### src/rtl/hex_ascii_tx_sequencer_pkg.sv
// Shared types and constants for the hex-to-ASCII character sequencer.
package hex_ascii_tx_sequencer_pkg;

    typedef enum logic [1:0] {
        StIdle,
        StHex,
        StCr,
        StLf
    } state_e;

    localparam logic [7:0] ASCII_CR = 8'h0D;
    localparam logic [7:0] ASCII_LF = 8'h0A;

endpackage

### src/rtl/hex_ascii_tx_sequencer_hex_to_ascii.sv
// Nibble to upper-case ASCII hex digit converter (purely combinational).
module hex_to_ascii (
    input  logic [3:0] nibble,
    output logic [7:0] ascii
);

    always_comb begin
        ascii = 8'h00;
        if (nibble < 4'd10) begin
            ascii = 8'h30 + {4'h0, nibble};
        end else begin
            ascii = 8'h37 + {4'h0, nibble};
        end
    end

endmodule

### src/rtl/hex_ascii_tx_sequencer.sv
// Serialises a raw word as an ASCII hex string, MS nibble first, with optional CR/LF.
module hex_ascii_tx_sequencer
    import hex_ascii_tx_sequencer_pkg::*;
#(
    parameter int unsigned NUM_BYTES   = 2,
    parameter bit          APPEND_CRLF = 1'b1
) (
    input  logic                   clk,
    input  logic                   rst,
    input  logic                   in_valid,
    output logic                   in_ready,
    input  logic [NUM_BYTES*8-1:0] in_data,
    output logic                   char_valid,
    input  logic                   char_ready,
    output logic [7:0]             char_data,
    output logic                   busy
);

    localparam int unsigned NumNibs = NUM_BYTES * 2;
    localparam int unsigned IdxW    = (NumNibs > 1) ? $clog2(NumNibs) : 1;

    state_e                 state_q, state_d;
    logic [NUM_BYTES*8-1:0] word_q, word_d;
    logic [IdxW-1:0]        nib_idx_q, nib_idx_d;
    logic [3:0]             nibble;
    logic [7:0]             hex_char;

    // Digit selection is from registers only, so no path from char_ready reaches the outputs.
    assign nibble = word_q[{nib_idx_q, 2'b00} +: 4];

    hex_to_ascii u_hex_to_ascii (
        .nibble (nibble),
        .ascii  (hex_char)
    );

    always_comb begin
        state_d    = state_q;
        word_d     = word_q;
        nib_idx_d  = nib_idx_q;
        in_ready   = 1'b0;
        char_valid = 1'b0;
        char_data  = 8'h00;
        busy       = (state_q != StIdle);

        case (state_q)
            StIdle: begin
                in_ready = 1'b1;
                if (in_valid) begin
                    word_d    = in_data;
                    nib_idx_d = IdxW'(NumNibs - 1);
                    state_d   = StHex;
                end
            end
            StHex: begin
                char_valid = 1'b1;
                char_data  = hex_char;
                if (char_ready) begin
                    if (nib_idx_q == '0) begin
                        state_d = APPEND_CRLF ? StCr : StIdle;
                    end else begin
                        nib_idx_d = nib_idx_q - IdxW'(1);
                    end
                end
            end
            StCr: begin
                char_valid = 1'b1;
                char_data  = ASCII_CR;
                if (char_ready) begin
                    state_d = StLf;
                end
            end
            StLf: begin
                char_valid = 1'b1;
                char_data  = ASCII_LF;
                if (char_ready) begin
                    state_d = StIdle;
                end
            end
            default: begin
                state_d = StIdle;
            end
        endcase
    end

    always_ff @(posedge clk) begin
        if (rst) begin
            state_q   <= StIdle;
            word_q    <= '0;
            nib_idx_q <= '0;
        end else begin
            state_q   <= state_d;
            word_q    <= word_d;
            nib_idx_q <= nib_idx_d;
        end
    end

endmodule
### config.mk
export PLATFORM = asap7
export DESIGN_NAME = hex_ascii_tx_sequencer
export DESIGN_NICKNAME = d
export VERILOG_FILES = /design/src/rtl/hex_ascii_tx_sequencer_pkg.sv /design/src/rtl/hex_ascii_tx_sequencer_hex_to_ascii.sv /design/src/rtl/hex_ascii_tx_sequencer.sv
export SDC_FILE = /design/constraint.sdc
export NUM_CORES = 1
export LEC_CHECK = 0
export ABC_AREA = 1
export ABC_CLOCK_PERIOD_IN_PS = 160
export BUFFER_PORTS_ARGS = -buffer_cell BUFx3_ASAP7_75t_R
export CAP_MARGIN = 10
export CORE_AREA = 2 2 8.2 8.4
export CORNER = BC
export DETAILED_ROUTE_END_ITERATION = 12
export DIE_AREA = 0 0 10.2 10.4
export PLACE_DENSITY = 0.71
export REMOVE_ABC_BUFFERS = 1
export SLEW_MARGIN = 10
export SYNTH_ARGS = -nofsm -noshare
export SYNTH_HDL_FRONTEND = slang
export SYNTH_SLANG_ARGS = --single-unit
export TNS_END_PERCENT = 50
### constraint.sdc
# times in ps, capacitances in fF
create_clock -name clk -period 160 [get_ports clk]
set_input_delay 16 -clock clk [delete_from_list [all_inputs] [get_ports clk]]
set_output_delay 16 -clock clk [all_outputs]
set_load 2 [all_outputs]
==> qor.txt, run 1 <==
Die Y - 10.4 um
CTS tree - done
Clock Path Buffers - 2
GPL Wtd Cong - 0.478
Final worst setup slack - -62.4 ps
Share of layout cells above drive strength 1 - 49.5%
Max-slew violation count - 0
Startpoint Class - flop
Mapped Area - 16.7 um^2
Largest family of logic cells by synthesized area - compound AO/OA/AOI/OAI gates
Clock Latency Late Sink - 34 ps
Worst-path fanout max - 4
Pre-antenna DRT Iters - 4
Top Ports - 31
Register clock-pin slew on the reported worst setup and hold paths - 25 ps
Fin crit period - 222 ps
Cell count after synthesis - 134
Adder-Cell Fraction of Synth Area - 0%
CTS H-tree lvls - 1
Fin. Hold Viols - 0
Pwr/cell area - 33300 nW/um^2
Fin cells - 238
Sequential area share after synthesis - 34.9%
P_leak - 14.4 nW
Worst Path Required - 144 ps
GRT overflow - 0
Status - finished with violations
Vias in the first global route - 1294
Synth top area share - 34.9%
Compound-cell area share of the yosys netlist - 29.8%
Max Fclk - 4500 MHz
Core Area - 37.9 um^2
Failing checks - setup timing
Drt total wl - 333 um
N_diodes - 0
Simple-gate area share of the yosys netlist - 25.0%
Ys async rst share - 0%
Vias - 1286
Top cells by area, synth - DFFHQNx1, NAND2x1, NOR2x1, OA211x2, OAI21x1
CTS root buf - BUFx2
Synth cell types - 21
Largest net degree at the start of global routing - 19
Final core utilization - 60.9%
I/O Buffers - 29
Die Width - 10.2 um
Syn-to-layout area delta - 38.1%
Row count - 23
Clock skew - 2.75 ps
Final ANT Viol Nets - 0
DPL Wire Length - 274 um
Clk sink count - 20
Maxcap violations - 0
Initial Util - 44.1%
DR iter-0 viols - 25
Synth Register Bits - 20
Critical path type - reg2out
WP data arrival - 206 ps
Inst Count DP - 215
WL/cell - 1.40 um
FF-to-FF setup slack - 7 ps
Slew @ Worst Pin - 75.6 ps
Average size of a mapped cell - 0.125 um^2
Prevailing post-synth register cell - DFFHQNx1
Synth area leader - DFFHQNx1
DR DRC count - 0
Final setup TNS - -411 ps
Tot GR Track Use - 3.99%
XOR/XNOR Fraction of Synth Area - 1.05%
Nets - 214
Worst vdd ir - 7890 uV
Global-route wire length before repair - 556 um
CTS buffer count - 3
RSZ-0062 raised after global routing - true
Warning count from the yosys run - 1
Slew Limit Headroom - 76.4%
Finish-stage setup viols - 7
Die ar. - 106 um^2
Critical path endpoint category - output port
Min-Delay Path Class - in2reg
Tcrit/Tclk final - 139%
Vias per inst - 5.40
-- state kept, by name (all words and copies together), names as in the netlist --
name	cells
word_q	16
nib_idx_q	2
state_q	2
-- power breakdown --
part           internal, W  total [W]  switching [W]
combinational     0.000211   0.000420       0.000210
clock            0.0000258  0.0000825      0.0000568
sequential        0.000239   0.000266      0.0000278
total             0.000475   0.000769       0.000294
-- through the flow --
stage	hold WS (ps)	instance area, um^2	setup WS (ps)	power (W)
after floorplan	10.7	15.9	-48.8	0.000544
after CTS	3.80	23.0	-61.5	0.000774
after global routing	2.71	23.1	-70.5	0.000799
final	4.53	23.1	-62.4	0.000769
after detailed placement	24.2	21.3	-25.4	0.000676
after global placement	24.3	21.3	-21.6	0.000671
-- path summary, 6_finish.rpt --
path | startpoint | endpoint | depth (start not counted)
max | nib_idx_q[0]$_SDFFE_PP0P_ | char_data[0] | 8
min | in_data[12] | word_q[12]$_SDFFE_PP0P_ | 3
max reg2reg | nib_idx_q[0]$_SDFFE_PP0P_ | nib_idx_q[0]$_SDFFE_PP0P_ | 6
min reg2reg | word_q[12]$_SDFFE_PP0P_ | word_q[12]$_SDFFE_PP0P_ | 2
-- repair_timing --
| item | in CTS | in global routing |
|---|---|---|
| endpoints found under the setup margin | 7 | 7 |
| hold buffers | 16 | 0 |
| resized for setup | 2 | 2 |
| setup buffers | 3 | 0 |
| cloned | 1 | 0 |
| hold endpoints to repair | 16 | 0 |
| pin swaps | 1 | 4 |
-- cells in the mapped netlist, types with 2 or more instances --
master and number:
AO21x1 6, AOI21x1 5, BUFx2 6, BUFx6f 2, DFFHQNx1 20, INVx1 11
NAND2x1 21, NOR2x1 19, OA211x2 14, OA21x2 7, OAI21x1 13
-- area by class of cell --
| class | count | area (um^2) |
|---|---|---|
| sequential | 20 | 5.85 |
| clock buffer | 3 | 0.219 |
| tap | 46 | 1.34 |
| tie | 1 | 0.0437 |
| multi-input combinational | 91 | 9.33 |
| fill | 231 | 14.8 |
| inverter | 13 | 0.700 |
| timing repair buffer | 63 | 5.54 |
| timing repair inverter | 1 | 0.0583 |
-- cells by family (layout without fill, tap and decap cells) --
kind of cell           count (synthesis)  in the layout
AND/OR/NAND/NOR                       45             45
XOR/XNOR                               1              1
buffers and inverters                 22             80
other                                  1              1
flip-flops                            20             20
AO/OA/AOI/OAI                         45             45
-- cell usage in the layout, fill, tap and decap left out --
master,count
OA21x2,7
INVx3,1
NOR2x1,19
NAND2x2,1
NAND3x1,1
DFFHQNx2,1
BUFx6f,4
TIELOx1,1
XOR2x1,1
OAI21x1,13
INVx2,1
AND2x4,1
NOR2x2,1
INVx1,11
NAND2x1,21
AOI21x1,5
BUFx3,42
BUFx2,19
AO21x1,6
DFFHQNx1,19
INVx8,1
AND2x2,1
BUFx4f,1
OA211x2,14
-- critical path, cell delays in order (launching register included) --
cell and delay (ps):
DFFHQNx2 55, BUFx3 21, OAI21x1 10, NOR2x1 10, NOR2x1 15, OAI21x1 16
XOR2x1 21, OAI21x1 9, BUFx3 14
-- per-layer routing --
metal	GRT usage, %	wire length (um)
M7	0	0
M4	1.72	26
M2	8.26	131
M3	7.55	151
M6	0	0
M5	2.04	22
Note: power is estimated with default switching activity, not from simulation.
==> run 2, diff against run 1 <==
--- a/config.mk
+++ b/config.mk
@@ -6,14 +6,14 @@
 export NUM_CORES = 1
 export LEC_CHECK = 0
 export ABC_AREA = 1
-export ABC_CLOCK_PERIOD_IN_PS = 160
+export ABC_CLOCK_PERIOD_IN_PS = 258
 export BUFFER_PORTS_ARGS = -buffer_cell BUFx3_ASAP7_75t_R
 export CAP_MARGIN = 10
 export CORE_AREA = 2 2 8.2 8.4
 export CORNER = BC
 export DETAILED_ROUTE_END_ITERATION = 12
 export DIE_AREA = 0 0 10.2 10.4
-export PLACE_DENSITY = 0.71
+export PLACE_DENSITY = 0.69
 export REMOVE_ABC_BUFFERS = 1
 export SLEW_MARGIN = 10
 export SYNTH_ARGS = -nofsm -noshare
==> constraint.sdc (replaced) <==
# times in ps, capacitances in fF
create_clock -name clk -period 258 [get_ports clk]
set_input_delay 25.8 -clock clk [delete_from_list [all_inputs] [get_ports clk]]
set_output_delay 25.8 -clock clk [all_outputs]
set_load 2 [all_outputs]
==> qor.txt, run 2 (synthesis gave the netlist of run 1 again) <==
Status - completed
Die Width - 10.2 um
I/O Buffers - 29
Die Y - 10.4 um
DR iter-0 viols - 9
Largest register FFs - 16
Worst vdd ir - 5290 uV
CTS tree - done
Initial Util - 44.1%
Nets - 181
Max Fclk - 4150 MHz
Largest net degree at the start of global routing - 35
Fin crit period - 241 ps
Tot GR Track Use - 3.60%
Largest Register - word_q
Global-route wire length before repair - 505 um
GPL Wtd Cong - 0.488
Share of layout cells above drive strength 1 - 39.4%
Clock skew - 2.08 ps
Min-Delay Path Class - in2reg
Fin. Hold Viols - 0
WP data arrival - 215 ps
RSZ-0062 raised after global routing - false
Pwr/cell area - 21800 nW/um^2
Critical path type - reg2out
Pre-antenna DRT Iters - 3
Worst Path Required - 232 ps
Finish-stage setup viols - 0
Max-slew violation count - 0
Die ar. - 106 um^2
Tot Pwr - 0.000442 W
DR DRC count - 0
Vias per inst - 5.51
Clk sink count - 20
CTS H-tree lvls - 1
Maxcap violations - 0
Slew @ Worst Pin - 116 ps
N_diodes - 0
Clock Latency Late Sink - 34 ps
CTS root buf - BUFx2
Syn-to-layout area delta - 21.4%
WL/cell - 1.44 um
Register clock-pin slew on the reported worst setup and hold paths - 25 ps
Drt total wl - 297 um
Row count - 23
Vias - 1136
Final setup TNS - 0 ps
P_leak - 11.9 nW
Final ANT Viol Nets - 0
Worst-path fanout max - 8
DPL Wire Length - 249 um
Slew Limit Headroom - 63.8%
Post-CTS setup buffers - 0
Critical path endpoint category - output port
Top Ports - 31
CTS buffer count - 3
Most common cell after layout, fill and taps aside - BUFx3
Top Registers - word_q (16), nib_idx_q (2), state_q (2)
GRT overflow - 0
Startpoint Class - flop
Vias in the first global route - 1092
Clock Path Buffers - 2
Commonest cells after routing, fill and taps aside - BUFx3, NAND2x1, NOR2x1, DFFHQNx1, OA211x2
Tcrit/Tclk final - 93.5%
Core Area - 37.9 um^2
-- run 2: worst max-delay path: stages, from the launching register on --
cell and delay, ps:
DFFHQNx2 67, INVx8 11, OAI21x1 9, NOR2x1 10, NOR2x1 15, OAI21x1 23, XOR2x1 20, OAI21x1 8
BUFx3 15
-- run 2: cell type report --
class,count,area (um^2)
tie,1,0.0437
tap,46,1.34
multi-input combinational,91,9.33
fill,204,17.6
inverter,13,0.685
clock buffer,4,0.335
timing repair buffer,31,2.70
sequential,20,5.85
-- run 2: per-stage QoR --
stage                     cell area (um^2)  instances  worst slack (ps)  hold slack (ps)  util (%)
after floorplan                       15.9        125              39.4             20.5         -
after global placement                19.9        201              50.4             34.1      52.4
after detailed placement              19.9        201              46.1             34.6      52.4
after CTS                             20.3        206              4.84             6.68      53.5
after global routing                  20.3        206              7.67             6.47      53.5
final                                 20.3        206              16.8             7.31      53.5
-- run 2: final timing paths --
kind	slack, ps	end	from	cells after the start
setup / recovery	17	char_data[0]	nib_idx_q[1]$_SDFFE_PP0P_	8
hold / removal	7	state_q[1]$_SDFFE_PP0P_	rst	3
setup reg to reg	68	word_q[12]$_SDFFE_PP0P_	state_q[0]$_SDFFE_PP0P_	4
hold reg to reg	48	word_q[12]$_SDFFE_PP0P_	word_q[12]$_SDFFE_PP0P_	2
-- run 2: power breakdown --
group	total, W	internal [W]	switching (W)	leakage [nW]
logic	0.000210	0.0000970	0.000113	8.42
clock network	0.0000615	0.0000251	0.0000364	0.217
registers	0.000170	0.000148	0.0000218	3.26
total	0.000442	0.000270	0.000172	11.9
-- run 2: routing by layer --
metal	routed length [um]	global-route usage, %
M7	0	0
M6	0	0
M5	17	1.50
M3	127	6.06
M2	130	8.48
M4	22	1.76
-- run 2: timing repair --
| action | 4_1_cts | 5_1_grt |
|---|---|---|
| gates resized for setup | 0 | 1 |
| hold endpoints to repair | 2 | 0 |
| setup endpoints to repair | 0 | 1 |
| hold buffers | 1 | 0 |
==> run 3, diff against run 2 <==
--- a/config.mk
+++ b/config.mk
@@ -6,7 +6,7 @@
 export NUM_CORES = 1
 export LEC_CHECK = 0
 export ABC_AREA = 1
-export ABC_CLOCK_PERIOD_IN_PS = 258
+export ABC_CLOCK_PERIOD_IN_PS = 285
 export BUFFER_PORTS_ARGS = -buffer_cell BUFx3_ASAP7_75t_R
 export CAP_MARGIN = 10
 export CORE_AREA = 2 2 8.2 8.4
==> constraint.sdc (replaced) <==
# times in ps, capacitances in fF
create_clock -name clk -period 285 [get_ports clk]
set_input_delay 28.5 -clock clk [delete_from_list [all_inputs] [get_ports clk]]
set_output_delay 28.5 -clock clk [all_outputs]
set_load 10 [all_outputs]
==> qor.txt, run 3 (synthesis gave the netlist of run 1 again) <==
Die Y - 10.4 um
Max Fclk - 3800 MHz
Slew Limit Headroom - 62.1%
Largest register FFs - 16
Startpoint Class - flop
Register clock-pin slew on the reported worst setup and hold paths - 28 ps
Drt total wl - 306 um
RSZ-0062 raised after global routing - false
Share of layout cells above drive strength 1 - 38.8%
Maxcap violations - 0
Inst Count DP - 201
Die Width - 10.2 um
WL/cell - 1.49 um
Fin. Hold Viols - 0
Min-Delay Path Class - in2reg
Vias in the first global route - 1129
Worst-path fanout max - 8
Status - completed
Worst vdd ir - 5230 uV
DR iter-0 viols - 23
Commonest cells after routing, fill and taps aside - BUFx3, NAND2x1, DFFHQNx1
Fin crit period - 263 ps
I/O Buffers - 29
Clock Latency Late Sink - 35 ps
CTS root buf - BUFx2
Final core utilization - 53.4%
Initial Util - 44.1%
Final ANT Viol Nets - 0
Tcrit/Tclk final - 92.3%
Tot GR Track Use - 3.57%
Largest Register - word_q
DPL Wire Length - 252 um
CTS buffer count - 3
Largest net degree at the start of global routing - 35
Top Ports - 31
N_diodes - 0
Finish-stage setup viols - 0
DR DRC count - 0
Final setup TNS - 0 ps
Worst Path Required - 257 ps
Row count - 23
Top Registers - word_q (16), nib_idx_q (2), state_q (2)
GRT overflow - 0
Vias - 1171
Clock skew - 3.14 ps
Pre-antenna DRT Iters - 2
CTS tree - done
Die ar. - 106 um^2
Critical path endpoint category - output port
GPL Wtd Cong - 0.489
Slew @ Worst Pin - 121 ps
Pwr/cell area - 21900 nW/um^2
Fillers - 214
Clk sink count - 20
Fin cells - 206
Clock Path Buffers - 2
Critical path type - reg2out
Core Area - 37.9 um^2
Hold Slack - 7.98 ps
CTS H-tree lvls - 1
Max-slew violation count - 0
Nets - 181
P_leak - 11.8 nW
WP data arrival - 235 ps
Global-route wire length before repair - 501 um
Vias per inst - 5.68
Syn-to-layout area delta - 21.0%
Most common cell after layout, fill and taps aside - BUFx3
-- run 3: per-layer routing --
metal	global-route usage (%)	vias up	wire, um
M1	-	488	-
M2	8.11	607	129
M3	6.06	61	125
M4	1.83	15	29
M5	1.65	0	21
M6	0	0	0
M7	0	-	0
-- run 3: path summary, 6_finish.rpt --
check,from,endpoint,slack (ps),cells past startpoint
setup / recovery,nib_idx_q[1]$_SDFFE_PP0P_,char_data[0],22,7
hold / removal,rst,state_q[1]$_SDFFE_PP0P_,8,3
setup reg to reg,state_q[0]$_SDFFE_PP0P_,word_q[12]$_SDFFE_PP0P_,90,4
hold reg to reg,word_q[12]$_SDFFE_PP0P_,word_q[12]$_SDFFE_PP0P_,47,2
-- run 3: area by class of cell --
class	instances	area, um^2	share of cell area [%]
multi-input combinational	91	9.33	46.1
sequential	20	5.83	28.8
timing repair buffer	31	2.70	13.3
tap	46	1.34	6.63
inverter	13	0.685	3.39
clock buffer	3	0.219	1.08
clock inverter	1	0.0729	0.360
tie	1	0.0437	0.216
-- run 3: where the power goes --
part	switching (W)	leakage [nW]	internal [W]
combinational	0.000148	8.42	0.0000899
sequential	0.0000198	3.22	0.000134
clock	0.0000352	0.179	0.0000164
total	0.000202	11.8	0.000240
-- run 3: worst max-delay path: stages, from the launching register on --
cell      delay, ps
DFFHQNx1         78
OAI21x1          18
NOR2x1           11
NOR2x1           17
OAI21x1          22
XOR2x1           20
OAI21x1           8
BUFx3            22
-- run 3: timing repair --
action / in CTS / in global routing
endpoints found under the hold margin: 2 / 0
hold buffers: 1 / 0
gates resized for setup: 0 / 0
setup buffers: 0 / 0
-- run 3: stage by stage --
stage | area [um^2] | total power, W | setup slack (ps)
floorplan | 15.9 | 0.000350 | 24.5
global placement | 19.9 | 0.000394 | 67.0
detailed placement | 19.9 | 0.000397 | 63.2
CTS | 20.2 | 0.000446 | 20.8
global route | 20.2 | 0.000458 | 12.6
finish | 20.2 | 0.000442 | 21.9
